## src/rtl/cuckoo_pkg.sv

```systemverilog
// Shared types for the cuckoo hash table and its insert queue.
// The table and the queue both use these, so their key and value widths always agree.
package cuckoo_pkg;

  localparam int KEY_W   = 8;
  localparam int VALUE_W = 12;

  typedef logic [KEY_W-1:0]   key_t;
  typedef logic [VALUE_W-1:0] value_t;

  typedef struct packed {
    key_t   key;
    value_t value;
  } insert_req_t;

endpackage

```

## src/rtl/cuckoo_key_match.sv

```systemverilog
// Combinational DEPTH-way key compare across the valid queue entries.
// When the head is leaving this cycle it is left out, so a request for its key becomes a new entry.
module cuckoo_key_match
  import cuckoo_pkg::*;
#(
  parameter  int DEPTH = 8,
  localparam int IW    = $clog2(DEPTH)
) (
  input  key_t             key_i,
  input  key_t [DEPTH-1:0] keys_i,
  input  logic [DEPTH-1:0] valid_i,
  input  logic [IW-1:0]    headIdx_i,
  input  logic             excludeHead_i,
  output logic [DEPTH-1:0] match_o,
  output logic [IW-1:0]    idx_o,
  output logic             hit_o
);

  // At most one entry can hold a given key, so OR-ing the indices gives the encoded position.
  always_comb begin
    match_o = '0;
    idx_o   = '0;
    for (int i = 0; i < DEPTH; i++) begin
      match_o[i] = valid_i[i] && (keys_i[i] == key_i) &&
                   !(excludeHead_i && (IW'(i) == headIdx_i));
    end
    for (int i = 0; i < DEPTH; i++) begin
      if (match_o[i]) idx_o = idx_o | IW'(i);
    end
  end

  assign hit_o = |match_o;

endmodule

```

## src/rtl/cuckoo_insert_queue.sv

```systemverilog
// In-order insert queue in front of the cuckoo table.
// A request whose key is already queued overwrites that entry's value.
module cuckoo_insert_queue
  import cuckoo_pkg::*;
#(
  parameter  int DEPTH       = 8,
  parameter  int KEY_WIDTH   = KEY_W,
  parameter  int VALUE_WIDTH = VALUE_W,
  localparam int CW          = $clog2(DEPTH) + 1,
  localparam int IW          = $clog2(DEPTH)
) (
  input  logic                   clk,
  input  logic                   areset,
  input  logic [KEY_WIDTH-1:0]   in_key,
  input  logic [VALUE_WIDTH-1:0] in_value,
  input  logic                   in_valid,
  output logic                   in_ready,
  output logic [KEY_WIDTH-1:0]   out_key,
  output logic [VALUE_WIDTH-1:0] out_value,
  output logic                   out_valid,
  input  logic                   insert_ready,
  input  logic                   flush,
  output logic [CW-1:0]          count,
  output logic                   coalesced
);

  localparam logic [CW-1:0] DEPTH_C = CW'(DEPTH);

  logic [IW-1:0]    rdPtr_q, rdPtr_d;
  logic [IW-1:0]    wrPtr_q, wrPtr_d;
  logic [CW-1:0]    count_q, count_d;
  logic             coalesced_q, coalesced_d;
  insert_req_t      entries_q [DEPTH];
  logic [DEPTH-1:0] valid_q;
  insert_req_t      lastHead_q;

  key_t [DEPTH-1:0] keys;
  logic [DEPTH-1:0] matchVec;
  logic [IW-1:0]    matchIdx;
  logic             matchHit;
  logic             accept;
  logic             pop;
  logic             appendEn;
  logic             coalesceEn;

  assign in_ready  = (count_q != DEPTH_C) & ~flush;
  assign out_valid = (count_q != '0);
  assign accept    = in_valid & in_ready;
  assign pop       = out_valid & insert_ready & ~flush;

  assign count     = count_q;
  assign coalesced = coalesced_q;

  // When the queue is empty, keep showing the last head instead of whatever slot rdPtr lands on.
  assign out_key   = out_valid ? entries_q[rdPtr_q].key   : lastHead_q.key;
  assign out_value = out_valid ? entries_q[rdPtr_q].value : lastHead_q.value;

  always_comb begin
    for (int i = 0; i < DEPTH; i++) keys[i] = entries_q[i].key;
  end

  cuckoo_key_match #(
    .DEPTH(DEPTH)
  ) u_key_match (
    .key_i        (in_key),
    .keys_i       (keys),
    .valid_i      (valid_q),
    .headIdx_i    (rdPtr_q),
    .excludeHead_i(pop),
    .match_o      (matchVec),
    .idx_o        (matchIdx),
    .hit_o        (matchHit)
  );

  always_comb begin
    rdPtr_d     = rdPtr_q;
    wrPtr_d     = wrPtr_q;
    count_d     = count_q;
    coalesced_d = 1'b0;
    appendEn    = 1'b0;
    coalesceEn  = 1'b0;
    if (flush) begin
      rdPtr_d = '0;
      wrPtr_d = '0;
      count_d = '0;
    end else begin
      if (pop) rdPtr_d = rdPtr_q + IW'(1);
      if (accept) begin
        if (matchHit) begin
          coalesceEn  = 1'b1;
          coalesced_d = 1'b1;
        end else begin
          appendEn = 1'b1;
          wrPtr_d  = wrPtr_q + IW'(1);
        end
      end
      case ({appendEn, pop})
        2'b10:   count_d = count_q + CW'(1);
        2'b01:   count_d = count_q - CW'(1);
        default: count_d = count_q;
      endcase
    end
  end

  always_ff @(posedge clk or posedge areset) begin
    if (areset) begin
      rdPtr_q     <= '0;
      wrPtr_q     <= '0;
      count_q     <= '0;
      coalesced_q <= 1'b0;
    end else begin
      rdPtr_q     <= rdPtr_d;
      wrPtr_q     <= wrPtr_d;
      count_q     <= count_d;
      coalesced_q <= coalesced_d;
    end
  end

  // Pop and append never hit the same slot: that would need the queue to be both full and non-empty-accepting.
  always_ff @(posedge clk or posedge areset) begin
    if (areset) begin
      valid_q    <= '0;
      lastHead_q <= '0;
      for (int i = 0; i < DEPTH; i++) entries_q[i] <= '0;
    end else begin
      if (out_valid) lastHead_q <= entries_q[rdPtr_q];
      if (flush) begin
        valid_q <= '0;
      end else begin
        if (pop) valid_q[rdPtr_q] <= 1'b0;
        if (appendEn) begin
          entries_q[wrPtr_q] <= '{key: in_key, value: in_value};
          valid_q[wrPtr_q]   <= 1'b1;
        end
        if (coalesceEn) entries_q[matchIdx].value <= in_value;
      end
    end
  end

endmodule

```

## config.mk

```make
export PLATFORM = ihp-sg13g2
export DESIGN_NAME = cuckoo_insert_queue
export DESIGN_NICKNAME = d
export VERILOG_FILES = /design/src/rtl/cuckoo_pkg.sv /design/src/rtl/cuckoo_key_match.sv /design/src/rtl/cuckoo_insert_queue.sv
export SDC_FILE = /design/constraint.sdc
export NUM_CORES = 1
export LEC_CHECK = 0
export ABC_CLOCK_PERIOD_IN_PS = 5100
export BUFFER_PORTS_ARGS = -buffer_cell sg13g2_buf_4
export CAP_MARGIN = 25
export CORE_ASPECT_RATIO = 1.25
export CORE_MARGIN = 22
export CORE_UTILIZATION = 30
export DETAILED_ROUTE_END_ITERATION = 12
export PLACE_DENSITY_LB_ADDON = 0.08
export SKIP_CTS_REPAIR_TIMING = 1
export SYNTH_ARGS = -nofsm -noshare
export SYNTH_HDL_FRONTEND = slang
export SYNTH_SLANG_ARGS = --single-unit
```

## constraint.sdc

```tcl
create_clock -name clk -period 5.1 [get_ports clk]
set_input_delay 0.255 -clock clk [delete_from_list [all_inputs] [get_ports clk]]
set_output_delay 0.255 -clock clk [all_outputs]
set_load 0.03 [all_outputs]
```

==> results.yml, run 1 <==
clocking:
  numClockSinks: 199
  clockBufferDepth: 3
  cts_tree: "built"
  clock_latency_ps: 380
  cts_buffers: 49
  clockRootBuffer: "buf_8"
  clk_pin_slew_worst_paths_ps: 30
  htreeDepth: 5
critical_path:
  path_delay_family: "simple AND/OR/NAND/NOR gates"
  endpoint_kind: "flip-flop"
  r2r_cells: 13
  worstPathCellList: "nor3_2, and2_1, inv_16, buf_1, nand4_1, nand4_1, nand4_1, or2_1, buf_1, nor3_1, a21o_1, buf_1, mux2_1"
  startpoint_type: "flip-flop"
  crit_fanout: 8
  path_buf_inv: 4
  cp.arrival_ps: 3170
  cp_slowest_cell: "nor3_1"
  worstReg2RegEnd: "entries_q[29]$_DFFE_PP0N_"
  max_stage_delay_ps: 320
  r2r-start: "count[0]$_DFFE_PP0P_"
  required_ps: 5350
  reg2reg_slack_ps: 2180
  path_class: "flip-flop to flip-flop"
routing:
  route.metal3.wl_um: 15470
  firstDrtPassIters: 4
  wire_per_inst_um: 42.52
  vias: 6367
  via_per_inst: 7.074
  wl_metal4_um: 408
  wl_metal2_um: 22390
  ant_nets: 0
  totalWireLength_um: 38270
  drtIter0Drc: 253
  drc: 0
logic_synthesis:
  synth_comb_area_leader: "multiplexers"
  yosysSeqAreaShare_pct: 53.68
  yosys.area.top_type: "dfrbpq_1"
  synth_xor_area_share_pct: 5.435
  ys_ff_latch: 199
  synth_top_cell_area_share_pct: 53.68
  synthCells: 772
  yosys.area_share.simple_pct: 7.343
  synth_compound_area_share_pct: 3.546
  synth_area_leaders: "dfrbpq_1 54%, mux2_1 16%, mux4_1 8.4%"
  muxShareOfSynthArea_pct: 24.88
  avgSynthCellArea_um2: 23.52
  synth_warnings: 1
  yosys.cell_types.count: 33
  synth_ff_type: "dfrbpq_1"
  synth_fp_nets: 797
  syn_area_um2: 18160
sta:
  min_period_ps: 2917
  finalSetupTns_ps: 0
  setup_violations: 0
  min_period_over_period_pct: 57.19
  slew_viol_final: 0
  relSlewSlack_pct: 75.94
  rsz0062_at_grt: "false"
  hold_viol: 0
  worst_pin_slew_ps: 603.2
  fin_skew_ps: 7.653
  drv_fanout: 1
  fmax_ghz: 0.3428
finish:
  area_delta_synth_final_pct: 11.81
  antenna_cells: 0
  seq_area_um2: 9749
  fillerInstances: 3731
  multi_input_area_um2: 7483
  drive_above_1_share_pct: 12.33
  nets: 920
die:
  ioPinCount: 52
  taps: 0
  die_w_um: 264.1
  start_util_pct: 30.35
  die_y_um: 319.1
  core_um2: 59830
  num_rows: 72
  die_area_um2: 84260
job:
  max_cap_violations: 0
status:
  status: "finished, violations left"
  violations: "fanout limit"
power_and_ir_drop:
  p_leak_nw: 2602
  power_density_nw_per_um2: 251.4
  ir_drop_mv: 2.296
  power_mw: 5.105
min_path:
  hold_class: "primary input to flip-flop"
  holdCritStartpoint: "in_key[3]"
  whs_endpoint: "entries_q[35]$_DFFE_PP0N_"
  whs_path_depth: 2
grt:
  grt_usage_pct: 6.077
  grt_pass1_vias: 7029
  grt_pass1_wl_um: 56640
  grt-ovfl-total: 0
  antenna_found_initial: 0
  grt_max_degree: 17
placement:
  gp_congestion: 0.4707
  io_buffers: 51
  place.detailed.hpwl_um: 29450
==> final cells by class <==
class	instances	share of cell area, %
clock buffer	49	7.408
sequential	199	48.01
clock inverter	7	0.1877
timing repair buffer	147	7.077
multi-input combinational	486	36.85
inverter	12	0.4647
==> placed cells by master, fill, tap and decap left out, types with 18 or more instances in the layout <==
cell,instances
xor2_1,62
mux2_1,165
dfrbpq_1,199
nand2_1,41
and2_1,22
buf_1,96
buf_8,33
a21oi_1,26
inv_1,18
buf_4,51
o21ai_1,33
mux4_1,40
==> per-stage QoR <==
stage                     setup slack [ps]  cell area [um^2]  std cells  hold WS [ps]  utilization, %
after CTS                             2169             20310        900         38.63           33.94
final                                 2183             20310        900         75.51           33.94
after global placement                2122             18760        844         289.0           31.36
after global routing                  1966             20310        900         25.25           33.94
after detailed placement              2054             18760        844         290.8           31.36
after floorplan                       1263             18160        772         272.2               -
==> layer usage <==
layer | vias to the layer above | share of wire (%) | GRT usage (%)
Metal2 | 3129 | 59 | 16.13
Metal4 | 0 | 1.1 | 0
Metal3 | 52 | 40 | 8.919
Metal5 | - | 0 | 0
Metal1 | 3186 | - | -
==> state kept, by name, indices dropped and copies added (netlist names) <==
signal	count
entries_q	160
lastHead_q	20
valid_q	8
count	4
rdPtr_q	3
wrPtr_q	3
coalesced	1
==> cell usage after synthesis, types with 5 or more instances <==
library cell,count
nor2_1,12
inv_1,11
and2_1,22
buf_8,8
buf_4,11
mux4_1,40
xnor2_1,6
xor2_1,62
nand4_1,12
buf_1,32
nor4_1,16
nor3_1,13
dfrbpq_1,199
nor2b_1,5
nand3_1,5
buf_2,23
or2_1,6
nand2_1,41
o21ai_1,33
a21oi_1,26
mux2_1,165
a22oi_1,5
==> power breakdown <==
part | internal (mW) | total [mW] | switching (mW)
registers | 2.41 | 2.50 | 0.0864
clock network | 0.936 | 1.43 | 0.489
logic | 0.565 | 1.18 | 0.611
==> worst max path at each step <==
stage / from / end / cells after the start
2_1_floorplan: areset / coalesced$_DFF_PP0_ / 1
3_3_place_gp: in_key[1] / entries_q[122]$_DFFE_PP0N_ / 13
3_5_place_dp: in_key[5] / entries_q[126]$_DFFE_PP0N_ / 13
4_1_cts: count[1]$_DFFE_PP0P_ / entries_q[22]$_DFFE_PP0N_ / 13
5_1_grt: count[1]$_DFFE_PP0P_ / entries_q[22]$_DFFE_PP0N_ / 13
6_report: count[0]$_DFFE_PP0P_ / entries_q[29]$_DFFE_PP0N_ / 13
==> cell families after synthesis <==
group / after synthesis
multiplexers: 205
buffers and inverters: 87
AND/OR/NAND/NOR: 145
flip-flops: 199
AO/OA/AOI/OAI: 68
XOR/XNOR: 68
Power figures use the tool's default switching activity.
==> inputs of run 2 (changes only) <==
- ABC_CLOCK_PERIOD_IN_PS: 5100 -> 2500
- clock period: 5.1 -> 2.5 ns (I/O delays scaled with it)
==> results.yml, run 2 (synthesis gave the netlist of run 1 again) <==
finish:
  antenna_cells: 0
  fillerInstances: 3679
  final_cell_mix: "199 x dfrbpq_1, 165 x mux2_1, 91 x buf_1"
  seq_area_um2: 9749
  nets: 964
  reg_top3: "entries_q x160, lastHead_q x20, valid_q x8"
  fin_area_um2: 21040
  fin_util_pct: 35.17
  area_delta_synth_final_pct: 15.87
  final_common_cell: "dfrbpq_1"
  multi_input_area_um2: 7483
  largest_register: "entries_q"
  drive_above_1_share_pct: 14.72
  largest_reg_flops: 160
placement:
  gp_congestion: 0.4738
  dpl_cell_area_um2: 19130
  io_buffers: 51
  place.detailed.hpwl_um: 28780
grt:
  grt-ovfl-total: 0
  antenna_found_initial: 0
  grt_max_degree: 17
  grt_usage_pct: 5.989
  grt_pass1_wl_um: 56430
  grt_pass1_vias: 7146
routing:
  drtIter0Drc: 231
  ant_nets: 0
  via_per_inst: 6.778
  vias: 6398
  wl_metal2_um: 21560
  totalWireLength_um: 37790
  drc: 0
  wire_per_inst_um: 40.03
  route.metal3.wl_um: 16110
  wl_metal4_um: 113
  firstDrtPassIters: 4
die:
  start_util_pct: 30.35
  core_um2: 59830
  num_rows: 72
  ioPinCount: 52
  die_y_um: 319.1
  taps: 0
  die_area_um2: 84260
  die_w_um: 264.1
sta:
  min_period_over_period_pct: 90.83
  worst_pin_slew_ps: 445.6
  hold_viol: 0
  relSlewSlack_pct: 82.23
  fin_skew_ps: 7.134
  rsz0062_at_grt: "false"
  min_period_ps: 2271
  setup_violations: 0
  drv_fanout: 1
  slew_viol_final: 0
  fmax_ghz: 0.4404
critical_path:
  cp_slowest_cell: "dfrbpq_1"
  startpoint_type: "flip-flop"
  crit_fanout: 8
  startpoint: "count[0]$_DFFE_PP0P_"
  crit_path_frequent_cell: "nand4_1"
  r2r-start: "count[0]$_DFFE_PP0P_"
  endpoint_kind: "flip-flop"
  required_ps: 2760
  worstPathCellList: "nor3_2, and2_1, inv_16, nand4_1, nand4_1, nand4_1, or2_1, buf_1, nor3_1, a21o_1, buf_2, mux2_1"
  path_class: "flip-flop to flip-flop"
  cp.arrival_ps: 2530
  max_stage_delay_ps: 240
job:
  max_cap_violations: 0
clocking:
  clockBufferDepth: 3
  cts_buffers: 49
  htreeDepth: 5
  clk_pin_slew_worst_paths_ps: 30
  clockRootBuffer: "buf_8"
  clock_latency_ps: 380
  numClockSinks: 199
  cts_tree: "built"
status:
  status: "finished, violations left"
  violations: "fanout limit"
power_and_ir_drop:
  p_leak_nw: 2572
  power_density_nw_per_um2: 494.5
  ir_drop_mv: 6.940
min_path:
  holdCritStartpoint: "flush"
  hold_class: "primary input to flip-flop"
[run 2: cell count changes in the layout (fill, tap and decap cells not counted)]
cell,previous run,this run
dlygate4sd3_1,0,22
buf_2,0,16
buf_1,96,91
buf_8,33,38
buf_4,51,55
buf_16,16,18
inv_1,18,17
inv_2,0,1
[run 2: stage by stage]
step	setup slack [ps]	TNS [ps]	hold slack, ps	instances	total power [mW]
5_1_grt	58.04	0	76.90	944	10.82
4_1_cts	-30.42	-30.42	-74.70	922	10.50
3_5_place_dp	193.3	0	286.3	866	7.565
3_3_place_gp	168.7	0	288.7	866	7.561
2_1_floorplan	454.0	0	224.1	772	6.755
6_report	229.2	0	103.1	944	10.40
[run 2: critical path, delay by kind of cell (launching register included)]
kind	cells	cell delay [ps]
buffers and inverters	3	360
DFF	1	240
and+or+nand+nor	7	1140
muxes	1	200
AOI/OAI and AO/OA	1	190
[run 2: cell type report]
cell class / count / share of cell area [%]
flip-flops and latches: 199 / 46.33
clock buffers: 49 / 7.148
clock inverters: 7 / 0.1811
multi-input cells: 486 / 35.56
inverters: 12 / 0.4570
repair buffers: 191 / 10.32
[run 2: metal layers]
layer / vias to the layer above / part of all wire, % / global-route usage, %
Metal3: 36 / 43 / 9.211
Metal5: - / 0 / 0
Metal2: 3079 / 57 / 15.36
Metal1: 3283 / - / -
Metal4: 0 / 0.30 / 0
[run 2: power by group]
group / internal (mW) / total, mW / switching [mW]
registers: 4.92 / 5.09 / 0.166
logic: 1.18 / 2.40 / 1.22
clock network: 1.91 / 2.91 / 1.00
total: 8.02 / 10.4 / 2.39
[run 2: final timing paths]
check / end / slack [ps] / cells past startpoint
setup / recovery: entries_q[22]$_DFFE_PP0N_ / 230 / 12
hold / removal: valid_q[1]$_DFF_PP0_ / 100 / 4
setup reg to reg: entries_q[22]$_DFFE_PP0N_ / 230 / 12
hold reg to reg: valid_q[5]$_DFF_PP0_ / 300 / 2
max in group asynchronous: entries_q[29]$_DFFE_PP0N_ / 1610 / 6
min in group asynchronous: entries_q[34]$_DFFE_PP0N_ / 150 / 3
==> inputs of run 3 (changes only) <==
- ABC_CLOCK_PERIOD_IN_PS: 2500 -> 2000
- SKIP_LAST_GASP: unset -> 1
- clock period: 2.5 -> 2 ns (I/O delays scaled with it)
==> results.yml, run 3 (synthesis gave the netlist of run 1 again) <==
power_and_ir_drop:
  switching_share_pct: 23.03
  p_seq_share_pct: 48.4
  p_leak_nw: 2533
  power_frac_clock_pct: 27.7
  power.switching_mw: 3.024
  p_int_mw: 10.10
  ir_drop_mv: 6.537
  combPwrFrac_pct: 23.9
  power_density_nw_per_um2: 600.4
finish:
  final_common_cell: "dfrbpq_1"
  fin_area_um2: 21870
  area_delta_synth_final_pct: 20.42
  largest_register: "entries_q"
  antenna_cells: 0
  drive_above_1_share_pct: 19.84
  final_cell_mix: "195 x dfrbpq_1, 165 x mux2_1, 94 x buf_1"
  reg_top3: "entries_q x160, lastHead_q x20, valid_q x8"
  stdcell_count: 983
  nets: 1003
  fillerInstances: 3651
  largest_reg_flops: 160
die:
  taps: 0
  die_y_um: 319.1
  core_um2: 59830
  die_area_um2: 84260
  num_rows: 72
  die_w_um: 264.1
  start_util_pct: 30.35
  ioPinCount: 52
routing:
  ant_nets: 0
  wire_per_inst_um: 39.30
  via_per_inst: 6.678
  firstDrtPassIters: 4
  drtIter0Drc: 230
  drc: 0
  totalWireLength_um: 38630
  vias: 6564
sta:
  fmax_ghz: 0.5214
  hold_ws_ps: -40.88
  rsz0062_at_grt: "true"
  hold_viol: 8
  min_period_ps: 1918
  setup_violations: 0
  drv_fanout: 1
  fin_skew_ps: 10.94
  worst_pin_slew_ps: 278.2
  fin_ws_ps: 81.91
  min_period_over_period_pct: 95.90
  relSlewSlack_pct: 88.90
  finalSetupTns_ps: 0
  slew_viol_final: 0
critical_path:
  required_ps: 2250
  cp.arrival_ps: 2170
  startpoint_type: "flip-flop"
  endpoint_kind: "flip-flop"
  path_class: "flip-flop to flip-flop"
  crit_fanout: 8
clocking:
  clockRootBuffer: "buf_8"
  cts_buffers: 49
  clockBufferDepth: 3
  clock_latency_ps: 380
  clk_pin_slew_worst_paths_ps: 30
  cts_tree: "built"
  numClockSinks: 199
  htreeDepth: 5
grt:
  grt_max_degree: 17
  antenna_found_initial: 0
  grt_pass1_vias: 7347
  grt_pass1_wl_um: 57720
  grt-ovfl-total: 0
  grt_usage_pct: 6.118
placement:
  dp.cells: 900
  io_buffers: 51
  place_ws_ps: -37.19
  place.detailed.hpwl_um: 29220
  gp_congestion: 0.4712
  dpl_cell_area_um2: 19730
status:
  status: "finished, violations left"
  violations: "hold timing, fanout limit"
job:
  max_cap_violations: 0
min_path:
  hold_class: "primary input to flip-flop"
[run 3: changes by cell type in the layout (fill, tap and decap cells not counted), sizes merged]
cell         before  now
dlygate4sd3      22   21
buf             218  258
[run 3: per-stage QoR]
| step | total power, mW | util (%) |
|---|---|---|
| 6_report | 13.13 | 36.55 |
| 5_1_grt | 13.67 | 36.55 |
| 4_1_cts | 13.20 | 35.56 |
| 3_5_place_dp | 9.522 | 32.98 |
| 3_3_place_gp | 9.506 | 32.98 |
| 2_1_floorplan | 8.430 | - |
[run 3: power by group through the flow]
stage	registers (mW)	logic (mW)	clock network, mW
6_report	6.36	3.13	3.64
5_1_grt	6.40	3.40	3.87
4_1_cts	6.36	3.13	3.71
3_5_place_dp	6.41	3.11	0
3_3_place_gp	6.39	3.11	0
2_1_floorplan	6.37	2.06	0
[run 3: path summary, 6_finish.rpt]
kind                       slack, ps                      start  cells after the start                         end
min                              -40                in_value[6]                      2  entries_q[106]$_DFFE_PP0N_
max                               80       count[3]$_DFFE_PP0P_                     14  entries_q[147]$_DFFE_PP0N_
min reg2reg                      290  lastHead_q[2]$_DFFE_PP0P_                      2   lastHead_q[2]$_DFFE_PP0P_
max reg2reg                       80       count[3]$_DFFE_PP0P_                     14  entries_q[147]$_DFFE_PP0N_
min in group asynchronous        120                     areset                      3   entries_q[30]$_DFFE_PP0N_
max in group asynchronous       1300                     areset                      5  entries_q[146]$_DFFE_PP0N_
[run 3: critical path: stages, from the launching register on]
cell and delay, ps:
dfrbpq_2 190, inv_2 40, and2_2 150, inv_16 40
nand4_1 150, nand4_1 110, nand4_1 200, or2_1 160
buf_2 100, buf_1 70, or2_1 100, o21ai_1 80
buf_2 110, buf_4 110, mux2_1 160
[run 3: final cells by class]
class / count / area, um^2 / area share (%)
Clock buffer: 49 / 1504 / 6.878
Sequential cell: 199 / 9756 / 44.61
Multi-Input combinational cell: 486 / 7575 / 34.64
Inverter: 12 / 101.6 / 0.4646
Clock inverter: 7 / 38.10 / 0.1742
Timing Repair Buffer: 230 / 2894 / 13.23
[run 3: metal layers]
layer | part of all wire [%] | wire, um | vias to the layer above | track usage [%]
Metal2 | 56 | 21540 | 3142 | 15.52
Metal5 | 0 | 0 | - | 0
Metal4 | 1.3 | 495 | 0 | 0
Metal3 | 43 | 16590 | 55 | 9.547
Metal1 | - | - | 3367 | -
